[src/rtl/seq_mult_pkg.sv]
// Shared types for the sequential multiplier: FSM state encoding and counter sizing.
// Pure declarations; no latency and no flow control.
package seq_mult_pkg;

    typedef enum logic [1:0] {
        IDLE = 2'd0,
        RUN  = 2'd1,
        FIX  = 2'd2,
        DONE = 2'd3
    } state_e;

    // The counter must be able to hold the value WIDTH itself.
    function automatic int cnt_width(input int width);
        return $clog2(width + 1);
    endfunction

endpackage

[src/rtl/seq_mult_param_if.sv]
// Request/result bundle between the pin wrapper (master) and the multiplier (slave).
// Latency and flow control belong to the modules; start is accepted only while busy is low.
interface seq_mult_param_if #(
    parameter int WIDTH = 8
);
    logic                   start;
    logic                   signed_mode;
    logic [WIDTH-1:0]       A;
    logic [WIDTH-1:0]       B;
    logic                   busy;
    logic                   done;
    logic [2*WIDTH-1:0]     Product_o;

    modport master (
        output start, signed_mode, A, B,
        input  busy, done, Product_o
    );

    modport slave (
        input  start, signed_mode, A, B,
        output busy, done, Product_o
    );
endinterface

[src/rtl/seq_mult_param_sign_adj.sv]
// Conditional two's-complement negate: gives |x| when neg is the sign bit, or -x on request.
// Combinational, zero latency, no flow control.
module mult_sign_adj #(
    parameter int W = 8
) (
    input  logic [W-1:0] val,
    input  logic         neg,
    output logic [W-1:0] res
);
    // -(-2^(W-1)) wraps to 2^(W-1), which is the correct unsigned magnitude.
    assign res = neg ? (~val + {{(W-1){1'b0}}, 1'b1}) : val;
endmodule

[src/rtl/seq_mult_param.sv]
// Shift-add multiplier, unsigned or two's complement; WIDTH+2 cycles from the start edge to done.
// One op at a time: start is ignored while busy, with no queuing.
module seq_mult_param
    import seq_mult_pkg::*;
#(
    parameter int WIDTH = 8,
    parameter int CNT_W = cnt_width(WIDTH)
) (
    input  logic               clk,
    input  logic               rst,
    seq_mult_param_if.slave    bus
);
    localparam int PW = 2 * WIDTH;

    state_e             state_q, state_d;
    logic [PW-1:0]      mcand_q, mcand_d;
    logic [WIDTH-1:0]   mplier_q, mplier_d;
    logic [PW-1:0]      acc_q, acc_d;
    logic [CNT_W-1:0]   cnt_q, cnt_d;
    logic               neg_q, neg_d;
    logic [PW-1:0]      prod_q, prod_d;

    logic [WIDTH-1:0]   a_mag, b_mag;
    logic [PW-1:0]      acc_fixed;

    mult_sign_adj #(.W(WIDTH)) u_abs_a (
        .val (bus.A),
        .neg (bus.signed_mode & bus.A[WIDTH-1]),
        .res (a_mag)
    );

    mult_sign_adj #(.W(WIDTH)) u_abs_b (
        .val (bus.B),
        .neg (bus.signed_mode & bus.B[WIDTH-1]),
        .res (b_mag)
    );

    mult_sign_adj #(.W(PW)) u_fix (
        .val (acc_q),
        .neg (neg_q),
        .res (acc_fixed)
    );

    always_comb begin
        state_d  = state_q;
        mcand_d  = mcand_q;
        mplier_d = mplier_q;
        acc_d    = acc_q;
        cnt_d    = cnt_q;
        neg_d    = neg_q;
        prod_d   = prod_q;

        case (state_q)
            IDLE: begin
                if (bus.start) begin
                    mcand_d  = {{WIDTH{1'b0}}, a_mag};
                    mplier_d = b_mag;
                    neg_d    = bus.signed_mode & (bus.A[WIDTH-1] ^ bus.B[WIDTH-1]);
                    acc_d    = '0;
                    cnt_d    = '0;
                    state_d  = RUN;
                end
            end
            RUN: begin
                if (mplier_q[0]) begin
                    acc_d = acc_q + mcand_q;
                end
                mcand_d  = mcand_q << 1;
                mplier_d = mplier_q >> 1;
                // The pass at cnt==WIDTH adds nothing (multiplier is already
                // shifted out); it sets the WIDTH+2 start-to-done latency.
                if (cnt_q == CNT_W'(WIDTH)) begin
                    state_d = FIX;
                end else begin
                    cnt_d = cnt_q + 1'b1;
                end
            end
            FIX: begin
                prod_d  = acc_fixed;
                state_d = DONE;
            end
            DONE: begin
                state_d = IDLE;
            end
            default: begin
                state_d = IDLE;
            end
        endcase
    end

    always_ff @(posedge clk or negedge rst) begin
        if (!rst) begin
            state_q  <= IDLE;
            mcand_q  <= '0;
            mplier_q <= '0;
            acc_q    <= '0;
            cnt_q    <= '0;
            neg_q    <= 1'b0;
            prod_q   <= '0;
        end else begin
            state_q  <= state_d;
            mcand_q  <= mcand_d;
            mplier_q <= mplier_d;
            acc_q    <= acc_d;
            cnt_q    <= cnt_d;
            neg_q    <= neg_d;
            prod_q   <= prod_d;
        end
    end

    assign bus.busy      = (state_q != IDLE);
    assign bus.done      = (state_q == DONE);
    assign bus.Product_o = prod_q;

endmodule

[src/flat_wrapper.sv]
// flat-port wrapper written by rule: the top's interface ports become plain ports
module seq_mult_param_flat import seq_mult_pkg::*;
#(
    parameter int WIDTH = 8,
    parameter int CNT_W = cnt_width(WIDTH)
)
  (clk, rst, bus_start, bus_signed_mode, bus_A, bus_B, bus_busy, bus_done, bus_Product_o);
  seq_mult_param_if #(.WIDTH(WIDTH)) bus_i ();
  input  logic clk;
  input  logic rst;
  input wire logic [$bits(bus_i.start)-1:0] bus_start;
  input wire logic [$bits(bus_i.signed_mode)-1:0] bus_signed_mode;
  input wire logic [$bits(bus_i.A)-1:0] bus_A;
  input wire logic [$bits(bus_i.B)-1:0] bus_B;
  output wire logic [$bits(bus_i.busy)-1:0] bus_busy;
  output wire logic [$bits(bus_i.done)-1:0] bus_done;
  output wire logic [$bits(bus_i.Product_o)-1:0] bus_Product_o;
  assign bus_i.start = bus_start;
  assign bus_i.signed_mode = bus_signed_mode;
  assign bus_i.A = bus_A;
  assign bus_i.B = bus_B;
  assign bus_busy = bus_i.busy;
  assign bus_done = bus_i.done;
  assign bus_Product_o = bus_i.Product_o;
  seq_mult_param #(.WIDTH(WIDTH), .CNT_W(CNT_W)) u_core (.clk(clk), .rst(rst), .bus(bus_i));
endmodule
[config.mk]
export PLATFORM = ihp-sg13g2
export DESIGN_NAME = seq_mult_param_flat
export DESIGN_NICKNAME = d
export VERILOG_FILES = /design/src/rtl/seq_mult_pkg.sv /design/src/rtl/seq_mult_param_if.sv /design/src/rtl/seq_mult_param_sign_adj.sv /design/src/rtl/seq_mult_param.sv /design/src/flat_wrapper.sv
export SDC_FILE = /design/constraint.sdc
export NUM_CORES = 1
export LEC_CHECK = 0
export BUFFER_PORTS_ARGS = -buffer_cell sg13g2_buf_2
export CAP_MARGIN = 20
export CORE_ASPECT_RATIO = 1.75
export CORE_UTILIZATION = 30
export DETAILED_ROUTE_END_ITERATION = 7
export MAX_ROUTING_LAYER = Metal4
export PLACE_DENSITY = 0.51
export SYNTH_ARGS = -nofsm -noshare
export SYNTH_HDL_FRONTEND = slang
export SYNTH_SLANG_ARGS = --single-unit
export TNS_END_PERCENT = 5
[constraint.sdc]
create_clock -name clk -period 5.23 [get_ports clk]
set_input_delay 0.2615 -clock clk [delete_from_list [all_inputs] [get_ports clk]]
set_output_delay 0.2615 -clock clk [all_outputs]
set_load 0.02 [all_outputs]
==> impl_metrics.env, run 1 <==
export IMPL_hp_class="input pin to flop"
export IMPL_die_w_um=152
export IMPL_cts_tree="done"
export IMPL_dpl_hpwl_um=10100
export IMPL_outcome="finished, violations left"
export IMPL_grt_overflow=0
export IMPL_syn2layout_area_growth_pct=11.1
export IMPL_post_cts_resized=0
export IMPL_tap_cells=0
export IMPL_startpoint_type="flop"
export IMPL_synthTopCellsByArea="dfrbpq_1, o21ai_1, nand2_1, xnor2_1, a22oi_1"
export IMPL_htree_levels=4
export IMPL_antenna_found_initial=0
export IMPL_fillers=1543
export IMPL_drv_slew=0
export IMPL_cpMostUsedCell="a22oi_1"
export IMPL_fanout_violations=1
export IMPL_ios=38
export IMPL_crit_chain="a22oi_1 -> o21ai_1 -> a21o_1 -> a221oi_1 -> a22oi_1 -> nor3_2 -> or3_1 -> a21oi_2 -> nor4_1 -> nand3b_1"
export IMPL_total_power_mw=2.37
export IMPL_gp_congestion=0.634
export IMPL_fin_ws_ns=3.17
export IMPL_setup_viol=0
export IMPL_worstSkewPairLatency_ns=0.29
export IMPL_slowest_delay_ns=0.38
export IMPL_synth_seq_cells=63
export IMPL_rsz0062_at_grt="false"
export IMPL_layout_min_cycle_time_ns=2.06
export IMPL_place_inst=512
export IMPL_peakVddDrop_mv=3.27
export IMPL_p_per_area_mw_per_mm2=296
export IMPL_skew_ns=0.00304
export IMPL_yosys_area_top_type="dfrbpq_1"
export IMPL_finalCritPeriodShare_pct=39.4
export IMPL_syn_num_nets=504
export IMPL_synth_seq_area_share_pct=42.9
export IMPL_violations="max-fanout violations"
export IMPL_first_iter_violations=220
export IMPL_path_buf_inv=0
export IMPL_cp_startpoint="u_core.acc_q[1]"
export IMPL_die_y_um=240
export IMPL_cts_buffers=17
export IMPL_start_util_pct=30.8
export IMPL_cts_buffer_depth=2
export IMPL_fin_nets=551
export IMPL_crit_required_ns=5.40
export IMPL_syn_area_mm2=0.00720
export IMPL_route_metal3_wl_um=5110
export IMPL_vias_per_cell=6.20
export IMPL_fin_cells=530
export IMPL_ys_warn_count=1
export IMPL_leakage_nw=1000
export IMPL_r2r_start="u_core.acc_q[1]"
export IMPL_crit_family="compound AO/OA/AOI/OAI gates"
export IMPL_dr_pass1_iters=4
export IMPL_track_usage_pct=7.04
export IMPL_routed_wl_um=12600
export IMPL_end_kind="flop"
export IMPL_cts_root_buf="buf_8"
export IMPL_grt_pass1_wl_um=21200
export IMPL_die_area_mm2=0.0365
export IMPL_worst_pin_slew_ns=0.436
export IMPL_cts_hold_buffers=0
export IMPL_cts_sinks=63
export IMPL_netlist_top_cells_count="dfrbpq_1, nand2_1, o21ai_1"
export IMPL_io_buffers=37
export IMPL_drc_errors=0
export IMPL_core_mm2=0.0234
export IMPL_critPathSlowestCell="a221oi_1"
export IMPL_route_metal4_wl_um=316
export IMPL_synth_top_area_share_pct=42.9
export IMPL_hold_viol=0
export IMPL_diodes=0
export IMPL_synth_ff_type="dfrbpq_1"
export IMPL_synth_distinct_cells=36
export IMPL_grt_max_degree=17
export IMPL_rows=53
export IMPL_wl_per_cell_um=23.8
export IMPL_antenna_violating_nets_post_route=0
export IMPL_pre_cts_ws_ns=3.16
export IMPL_setup_tns_final_ns=0
export IMPL_grt_pass1_vias=3456
export IMPL_final_util_pct=34.2
export IMPL_avgSynthCellArea_um2=14.9
export IMPL_timing_fmax_ghz=0.485
export IMPL_worst_ep_arrival_time_ns=2.24
export IMPL_cts_setup_buffers=0
export IMPL_route_vias_total=3286
export IMPL_max_cap_violations=0
export IMPL_critPathKind="flop to flop"
export IMPL_hold_start="bus_B[7]"
export IMPL_drive_above_1_share_pct=11.5
export IMPL_crit_fanout=7
export IMPL_wl_metal2_um=7210
export IMPL_maxSlewHeadroom_pct=82.6
export IMPL_clk_pin_slew_ns=0.03
export IMPL_syn_inst=484
## registers in the layout (all words and copies together), names as in the netlist
| name | cells |
|---|---|
| u_core.acc_q | 16 |
| u_core.bus.Product_o | 16 |
| u_core.mcand_q | 16 |
| u_core.mplier_q | 8 |
| u_core.cnt_q | 4 |
| u_core.state_q | 2 |
| u_core.neg_q | 1 |
## worst reg2reg max path: cells and delay by family, from the launching register on
| kind | cells | stage delay (ns) |
|---|---|---|
| compound gates | 6 | 1.18 |
| flops | 1 | 0.23 |
| simple gates | 4 | 0.53 |
## through the flow
stage,area (um^2),hold WS [ns]
after floorplan,7200,0.263
after global placement,7250,0.273
after detailed placement,7250,0.275
after CTS,8000,0.153
after global routing,8000,0.156
final,8000,0.165
## per-layer routing
| layer | GRT usage, % | vias up | part of all wire, % |
|---|---|---|---|
| Metal5 | - | - | 0 |
| Metal4 | 0 | 0 | 2.5 |
| Metal3 | 7.28 | 51 | 40 |
| Metal2 | 13.8 | 1467 | 57 |
| Metal1 | - | 1768 | - |
## report_power, final
part / internal (mW) / switching, mW
logic: 0.282 / 0.403
clock network: 0.457 / 0.168
registers: 0.924 / 0.132
## logic make-up after synthesis
kind of cell | Yosys count | synth area share (%)
buffers and inverters | 78 | 10.2
flip-flops | 63 | 42.9
AND/OR/NAND/NOR | 171 | 20.3
multiplexers | 1 | 0.252
AO/OA/AOI/OAI | 128 | 17.8
XOR/XNOR | 43 | 8.67
## cell type report
class | count | area [um^2] | area share [%]
multi-input combinational | 343 | 3390 | 42.3
timing repair buffer | 72 | 590 | 7.37
clock inverter | 1 | 5.44 | 0.0680
inverter | 34 | 185 | 2.31
sequential | 63 | 3090 | 38.6
clock buffer | 17 | 749 | 9.37
## path summary, 6_finish.rpt
check / to / slack (ns) / depth (start not counted)
max: u_core.acc_q[14] / 3.17 / 10
min: u_core.mplier_q[7] / 0.17 / 3
max reg2reg: u_core.acc_q[14] / 3.17 / 10
min reg2reg: u_core.bus.Product_o[4] / 0.28 / 2
max in group asynchronous: u_core.acc_q[9] / 3.97 / 5
min in group asynchronous: u_core.mplier_q[2] / 0.18 / 1
## cells in the final DEF (no fill, tap or decap), drive strengths merged
| master | Yosys | routed |
|---|---|---|
| a22oi | 28 | 28 |
| nand2b | 8 | 8 |
| or4 | 2 | 2 |
| nand3 | 13 | 13 |
| and2 | 5 | 5 |
| o21ai | 59 | 59 |
| mux2 | 1 | 1 |
| nor2b | 8 | 8 |
| a21oi | 26 | 26 |
| and3 | 2 | 2 |
| nor4 | 5 | 5 |
| xnor2 | 26 | 26 |
| buf | 44 | 89 |
| dfrbpq | 63 | 63 |
| a21o | 8 | 8 |
| or3 | 9 | 9 |
| nor2 | 37 | 37 |
| nand3b | 1 | 1 |
| and4 | 1 | 1 |
| xor2 | 17 | 17 |
| nand4 | 1 | 1 |
| a221oi | 7 | 7 |
| or2 | 5 | 5 |
| inv | 34 | 35 |
| nor3 | 10 | 10 |
| nand2 | 64 | 64 |
(Power assumes the default switching activity.)
==> run 2: changes to the inputs <==
==> constraint.sdc (replaced) <==
create_clock -name clk -period 2 [get_ports clk]
set_input_delay 0.1 -clock clk [delete_from_list [all_inputs] [get_ports clk]]
set_output_delay 0.1 -clock clk [all_outputs]
set_load 0.02 [all_outputs]
==> run 2 against run 1 <==
Wire length grew 2.5%; die area is the same; clock power grew to 2.6 times the previous value; critical path depth grew 1; the run still ends with max-fanout violations unresolved; power grew to 2.6 times the previous value; hold slack lost 0.15 ns; first-iteration DRC count shrank 26%; via count grew 2.8%; utilization grew 0.34 points; register-to-register slack lost 3.0 ns; cell area grew 1.0%.
==> impl_metrics.env, run 2 (synthesis results as in run 1) <==
export IMPL_peakVddDrop_mv=7.60
export IMPL_maxSlewHeadroom_pct=86.5
export IMPL_drc_errors=0
export IMPL_htree_levels=4
export IMPL_hold_viol=0
export IMPL_critPathKind="flop to flop"
export IMPL_end_kind="flop"
export IMPL_max_cap_violations=0
export IMPL_startpoint_type="flop"
export IMPL_tap_cells=0
export IMPL_worstSkewPairLatency_ns=0.29
export IMPL_drive_above_1_share_pct=11.9
export IMPL_slowest_delay_ns=0.26
export IMPL_start_util_pct=30.8
export IMPL_place_inst=513
export IMPL_antenna_violating_nets_post_route=0
export IMPL_final_util_pct=34.6
export IMPL_rows=53
export IMPL_gp_congestion=0.625
export IMPL_dr_pass1_iters=4
export IMPL_worst_pin_slew_ns=0.338
export IMPL_fin_nets=558
export IMPL_hold_end="u_core.state_q[0]"
export IMPL_worst_ep_arrival_time_ns=2.02
export IMPL_diodes=0
export IMPL_clk_pin_slew_ns=0.03
export IMPL_track_usage_pct=6.96
export IMPL_antenna_found_initial=0
export IMPL_critPathSlowestCell="dfrbpq_1"
export IMPL_place_area_mm2=0.00725
export IMPL_io_buffers=37
export IMPL_layout_min_cycle_time_ns=1.84
export IMPL_violations="max-fanout violations"
export IMPL_hp_class="input pin to flop"
export IMPL_die_y_um=240
export IMPL_pre_cts_ws_ns=0.0553
export IMPL_dpl_hpwl_um=10000
export IMPL_hold_start="bus_start"
export IMPL_syn2layout_area_growth_pct=12.2
export IMPL_crit_required_ns=2.17
export IMPL_die_w_um=152
export IMPL_cp_startpoint="u_core.acc_q[1]"
export IMPL_routed_wl_um=13000
export IMPL_fin_cells=537
export IMPL_cpMostUsedCell="a22oi_1"
export IMPL_grt_max_degree=17
export IMPL_drv_slew=0
export IMPL_total_power_mw=6.24
export IMPL_route_vias_total=3377
export IMPL_final_cell_mix="nand2_1, dfrbpq_1, o21ai_1"
export IMPL_hold_path_depth=3
export IMPL_cts_sinks=63
export IMPL_outcome="finished, violations left"
export IMPL_setup_viol=0
export IMPL_timing_hold_ws_ns=0.0189
export IMPL_die_area_mm2=0.0365
export IMPL_crit_chain="a22oi_1 -> o21ai_1 -> a21o_1 -> a221oi_1 -> buf_2 -> a22oi_1 -> nor3_2 -> or3_1 -> and3_1 -> nor4_1 -> nand3b_1"
export IMPL_timing_fmax_ghz=0.542
export IMPL_wl_per_cell_um=24.1
export IMPL_fanout_violations=1
export IMPL_ff2ff_path_depth=11
export IMPL_rrSetupSlack_ns=0.16
export IMPL_grt_pass1_vias=3381
export IMPL_grt_overflow=0
export IMPL_ios=38
export IMPL_leakage_nw=993
export IMPL_wl_metal2_um=7350
export IMPL_setup_tns_final_ns=0
export IMPL_p_per_area_mw_per_mm2=772
export IMPL_reg2reg_to="u_core.acc_q[14]"
export IMPL_final_area_mm2=0.00808
export IMPL_first_iter_violations=163
export IMPL_cts_buffers=17
export IMPL_grt_pass1_wl_um=20800
export IMPL_route_metal3_wl_um=5310
export IMPL_r2r_start="u_core.acc_q[1]"
export IMPL_route_metal4_wl_um=287
export IMPL_finalCritPeriodShare_pct=92.2
export IMPL_cts_tree="done"
export IMPL_cts_buffer_depth=2
export IMPL_core_mm2=0.0234
export IMPL_skew_ns=0.00488
export IMPL_cts_root_buf="buf_8"
export IMPL_vias_per_cell=6.29
export IMPL_fin_ws_ns=0.156
export IMPL_crit_fanout=7
-- run 2: worst max-delay path by stage --
stage,endpoint,depth (start not counted)
2_1_floorplan,u_core.acc_q[14],12
3_3_place_gp,u_core.acc_q[14],10
3_5_place_dp,u_core.acc_q[14],10
4_1_cts,u_core.acc_q[14],10
5_1_grt,u_core.acc_q[14],11
6_report,u_core.acc_q[14],11
-- run 2: worst max-delay path, delay by kind of cell (launching register included) --
kind | cells | cell delay, ns
buf+inv | 1 | 0.12
compound gates | 5 | 0.74
flops | 1 | 0.26
simple gates | 5 | 0.61
-- run 2: timing repair --
item	4_1_cts	5_1_grt
setup buffers	0	5
endpoints found under the setup margin	0	5
hold endpoints to repair	1	0
hold buffers	1	0
gates resized for setup	0	2
-- run 2: layer usage --
layer	GRT usage (%)	part of all wire, %	vias to the layer above
Metal2	13.3	57	1538
Metal5	-	0	-
Metal1	-	-	1784
Metal3	7.46	41	55
Metal4	0	2.2	0
-- run 2: power by group --
group          switching (mW)  internal, mW  total (mW)
Clock                   0.450          1.20        1.65
Combinational            1.08         0.757        1.83
Sequential              0.344          2.42        2.76
Total                    1.87          4.37        6.24
-- run 2: cell type report --
cell class,instances,area [um^2]
Fill cell,1564,15300
Multi-Input combinational cell,343,3400
Sequential cell,63,3090
Clock buffer,17,749
Timing Repair Buffer,79,651
Inverter,34,185
Clock inverter,1,5.44
==> run 3: changes to the inputs <==
--- a/config.mk
+++ b/config.mk
@@ -11,7 +11,7 @@
 export CORE_UTILIZATION = 30
 export DETAILED_ROUTE_END_ITERATION = 7
 export MAX_ROUTING_LAYER = Metal4
-export PLACE_DENSITY = 0.51
+export PLACE_DENSITY = 0.56
 export SYNTH_ARGS = -nofsm -noshare
 export SYNTH_HDL_FRONTEND = slang
 export SYNTH_SLANG_ARGS = --single-unit
==> run 3 against run 2 <==
The flow still finishes with violations (max-fanout violations); register-to-register slack lost 0.04 ns; non-clock buffer count is the same; clock power is essentially flat; power shrank 0.59%; cell area shrank 0.18%; first-iteration DRC count grew 18%; combinational power is essentially flat; utilization shrank 0.062 points; final cell count is the same; sequential share of layout area grew 0.14 points; clock skew grew 0.0022 ns; wire length shrank 4.2%; critical path type unchanged; critical endpoint is now u_core.acc_q[15]; largest power group unchanged; highest routed layer unchanged.
==> impl_metrics.env, run 3 (synthesis results as in run 1) <==
export IMPL_p_per_area_mw_per_mm2=769
export IMPL_grt_pass1_wl_um=20100
export IMPL_startpoint_type="flop"
export IMPL_switchingPower_mw=1.83
export IMPL_seq_power_share_pct=44.2
export IMPL_wl_per_cell_um=23.1
export IMPL_cts_sinks=63
export IMPL_dr_pass1_iters=4
export IMPL_vias_per_cell=6.18
export IMPL_final_util_pct=34.5
export IMPL_timing_hold_ws_ns=0.0147
export IMPL_fin_cells=537
export IMPL_syn2layout_area_growth_pct=12.0
export IMPL_outcome="finished, violations left"
export IMPL_cp_startpoint="u_core.mcand_q[1]"
export IMPL_combPwrFrac_pct=29.3
export IMPL_gp_congestion=0.638
export IMPL_grt_pass1_vias=3229
export IMPL_worst_ep_arrival_time_ns=2.06
export IMPL_route_metal4_wl_um=375
export IMPL_die_y_um=240
export IMPL_timing_fmax_ghz=0.530
export IMPL_fin_nets=558
export IMPL_drc_errors=0
export IMPL_ios=38
export IMPL_antenna_found_initial=0
export IMPL_multi_input_area_mm2=0.00339
export IMPL_cts_tree="done"
export IMPL_rows=53
export IMPL_maxSlewHeadroom_pct=87.3
export IMPL_end_kind="flop"
export IMPL_cts_root_buf="buf_8"
export IMPL_diodes=0
export IMPL_worstSkewPairLatency_ns=0.30
export IMPL_p_int_mw=4.37
export IMPL_pre_cts_ws_ns=0.0840
export IMPL_final_common_cell="nand2_1"
export IMPL_drv_slew=0
export IMPL_layout_min_cycle_time_ns=1.89
export IMPL_skew_ns=0.00705
export IMPL_regArea_mm2=0.00309
export IMPL_total_power_mw=6.21
export IMPL_critPathKind="flop to flop"
export IMPL_worst_pin_slew_ns=0.318
export IMPL_tap_cells=0
export IMPL_fillers=1568
export IMPL_hold_viol=0
export IMPL_r2r_start="u_core.mcand_q[1]"
export IMPL_core_mm2=0.0234
export IMPL_swShare_pct=29.5
export IMPL_violations="max-fanout violations"
export IMPL_io_buffers=37
export IMPL_die_w_um=152
export IMPL_final_area_mm2=0.00807
export IMPL_cts_buffer_depth=2
export IMPL_peakVddDrop_mv=15.0
export IMPL_finalCritPeriodShare_pct=94.3
export IMPL_routed_wl_um=12400
export IMPL_htree_levels=4
export IMPL_route_metal3_wl_um=5030
export IMPL_route_vias_total=3319
export IMPL_setup_tns_final_ns=0
export IMPL_wl_metal2_um=7000
export IMPL_grt_overflow=0
export IMPL_hold_start="bus_B[7]"
export IMPL_track_usage_pct=6.70
export IMPL_start_util_pct=30.8
export IMPL_dpl_hpwl_um=9610
export IMPL_max_cap_violations=0
export IMPL_setup_viol=0
export IMPL_crit_required_ns=2.18
export IMPL_place_area_mm2=0.00728
export IMPL_fanout_violations=1
export IMPL_hp_class="input pin to flop"
export IMPL_die_area_mm2=0.0365
export IMPL_final_cell_mix="nand2_1, dfrbpq_1, o21ai_1"
export IMPL_first_iter_violations=193
export IMPL_fin_ws_ns=0.114
export IMPL_place_inst=516
export IMPL_leakage_nw=992
export IMPL_grt_max_degree=17
export IMPL_clk_pin_slew_ns=0.03
export IMPL_p_clk_share_pct=26.5
export IMPL_crit_fanout=5
export IMPL_drive_above_1_share_pct=12.7
export IMPL_antenna_violating_nets_post_route=0
export IMPL_cts_buffers=17
run 3: what timing repair did:
item                                    4_1_cts  5_1_grt
resized for setup                             0        4
endpoints found under the setup margin        0        2
hold buffers                                  0        0
setup buffers                                 0        3
run 3: worst max-delay path: stages (launching register included):
cell	delay (ns)
dfrbpq_1	0.23
a22oi_1	0.13
o21ai_1	0.23
buf_1	0.12
and4_1	0.13
a221oi_1	0.06
buf_2	0.14
a22oi_1	0.15
nor2_2	0.08
a221oi_1	0.19
or3_1	0.14
a21o_1	0.11
nand3_1	0.06
run 3: power groups by stage:
stage / logic [mW] / clock network, mW / registers [mW]
floorplan: 1.64 / 0 / 2.63
global placement: 1.78 / 0 / 2.74
detailed placement: 1.82 / 0 / 2.76
CTS: 1.83 / 1.67 / 2.75
global route: 2.04 / 1.72 / 2.81
finish: 1.82 / 1.64 / 2.74
run 3: worst paths after layout:
| kind | to | slack [ns] | depth (start not counted) |
|---|---|---|---|
| max | u_core.acc_q[15] | 0.11 | 12 |
| min | u_core.mplier_q[7] | 0.01 | 3 |
| max reg2reg | u_core.acc_q[15] | 0.11 | 12 |
| min reg2reg | u_core.bus.Product_o[14] | 0.28 | 2 |
| max in group asynchronous | u_core.mplier_q[5] | 1.43 | 4 |
| min in group asynchronous | u_core.bus.Product_o[5] | 0.03 | 1 |
run 3: layout make-up:
cell class	count	area share (%)
multi-input cells	343	42.0
clock buffers	17	9.29
flip-flops and latches	63	38.3
inverters	34	2.29
clock inverters	1	0.0675
repair buffers	79	8.01
run 3: per-layer routing:
| layer | track usage (%) | vias to the layer above | part of all wire [%] |
|---|---|---|---|
| Metal4 | 0.0747 | 0 | 3.0 |
| Metal1 | - | 1787 | - |
| Metal3 | 6.81 | 72 | 41 |
| Metal5 | - | - | 0 |
| Metal2 | 13.2 | 1460 | 56 |
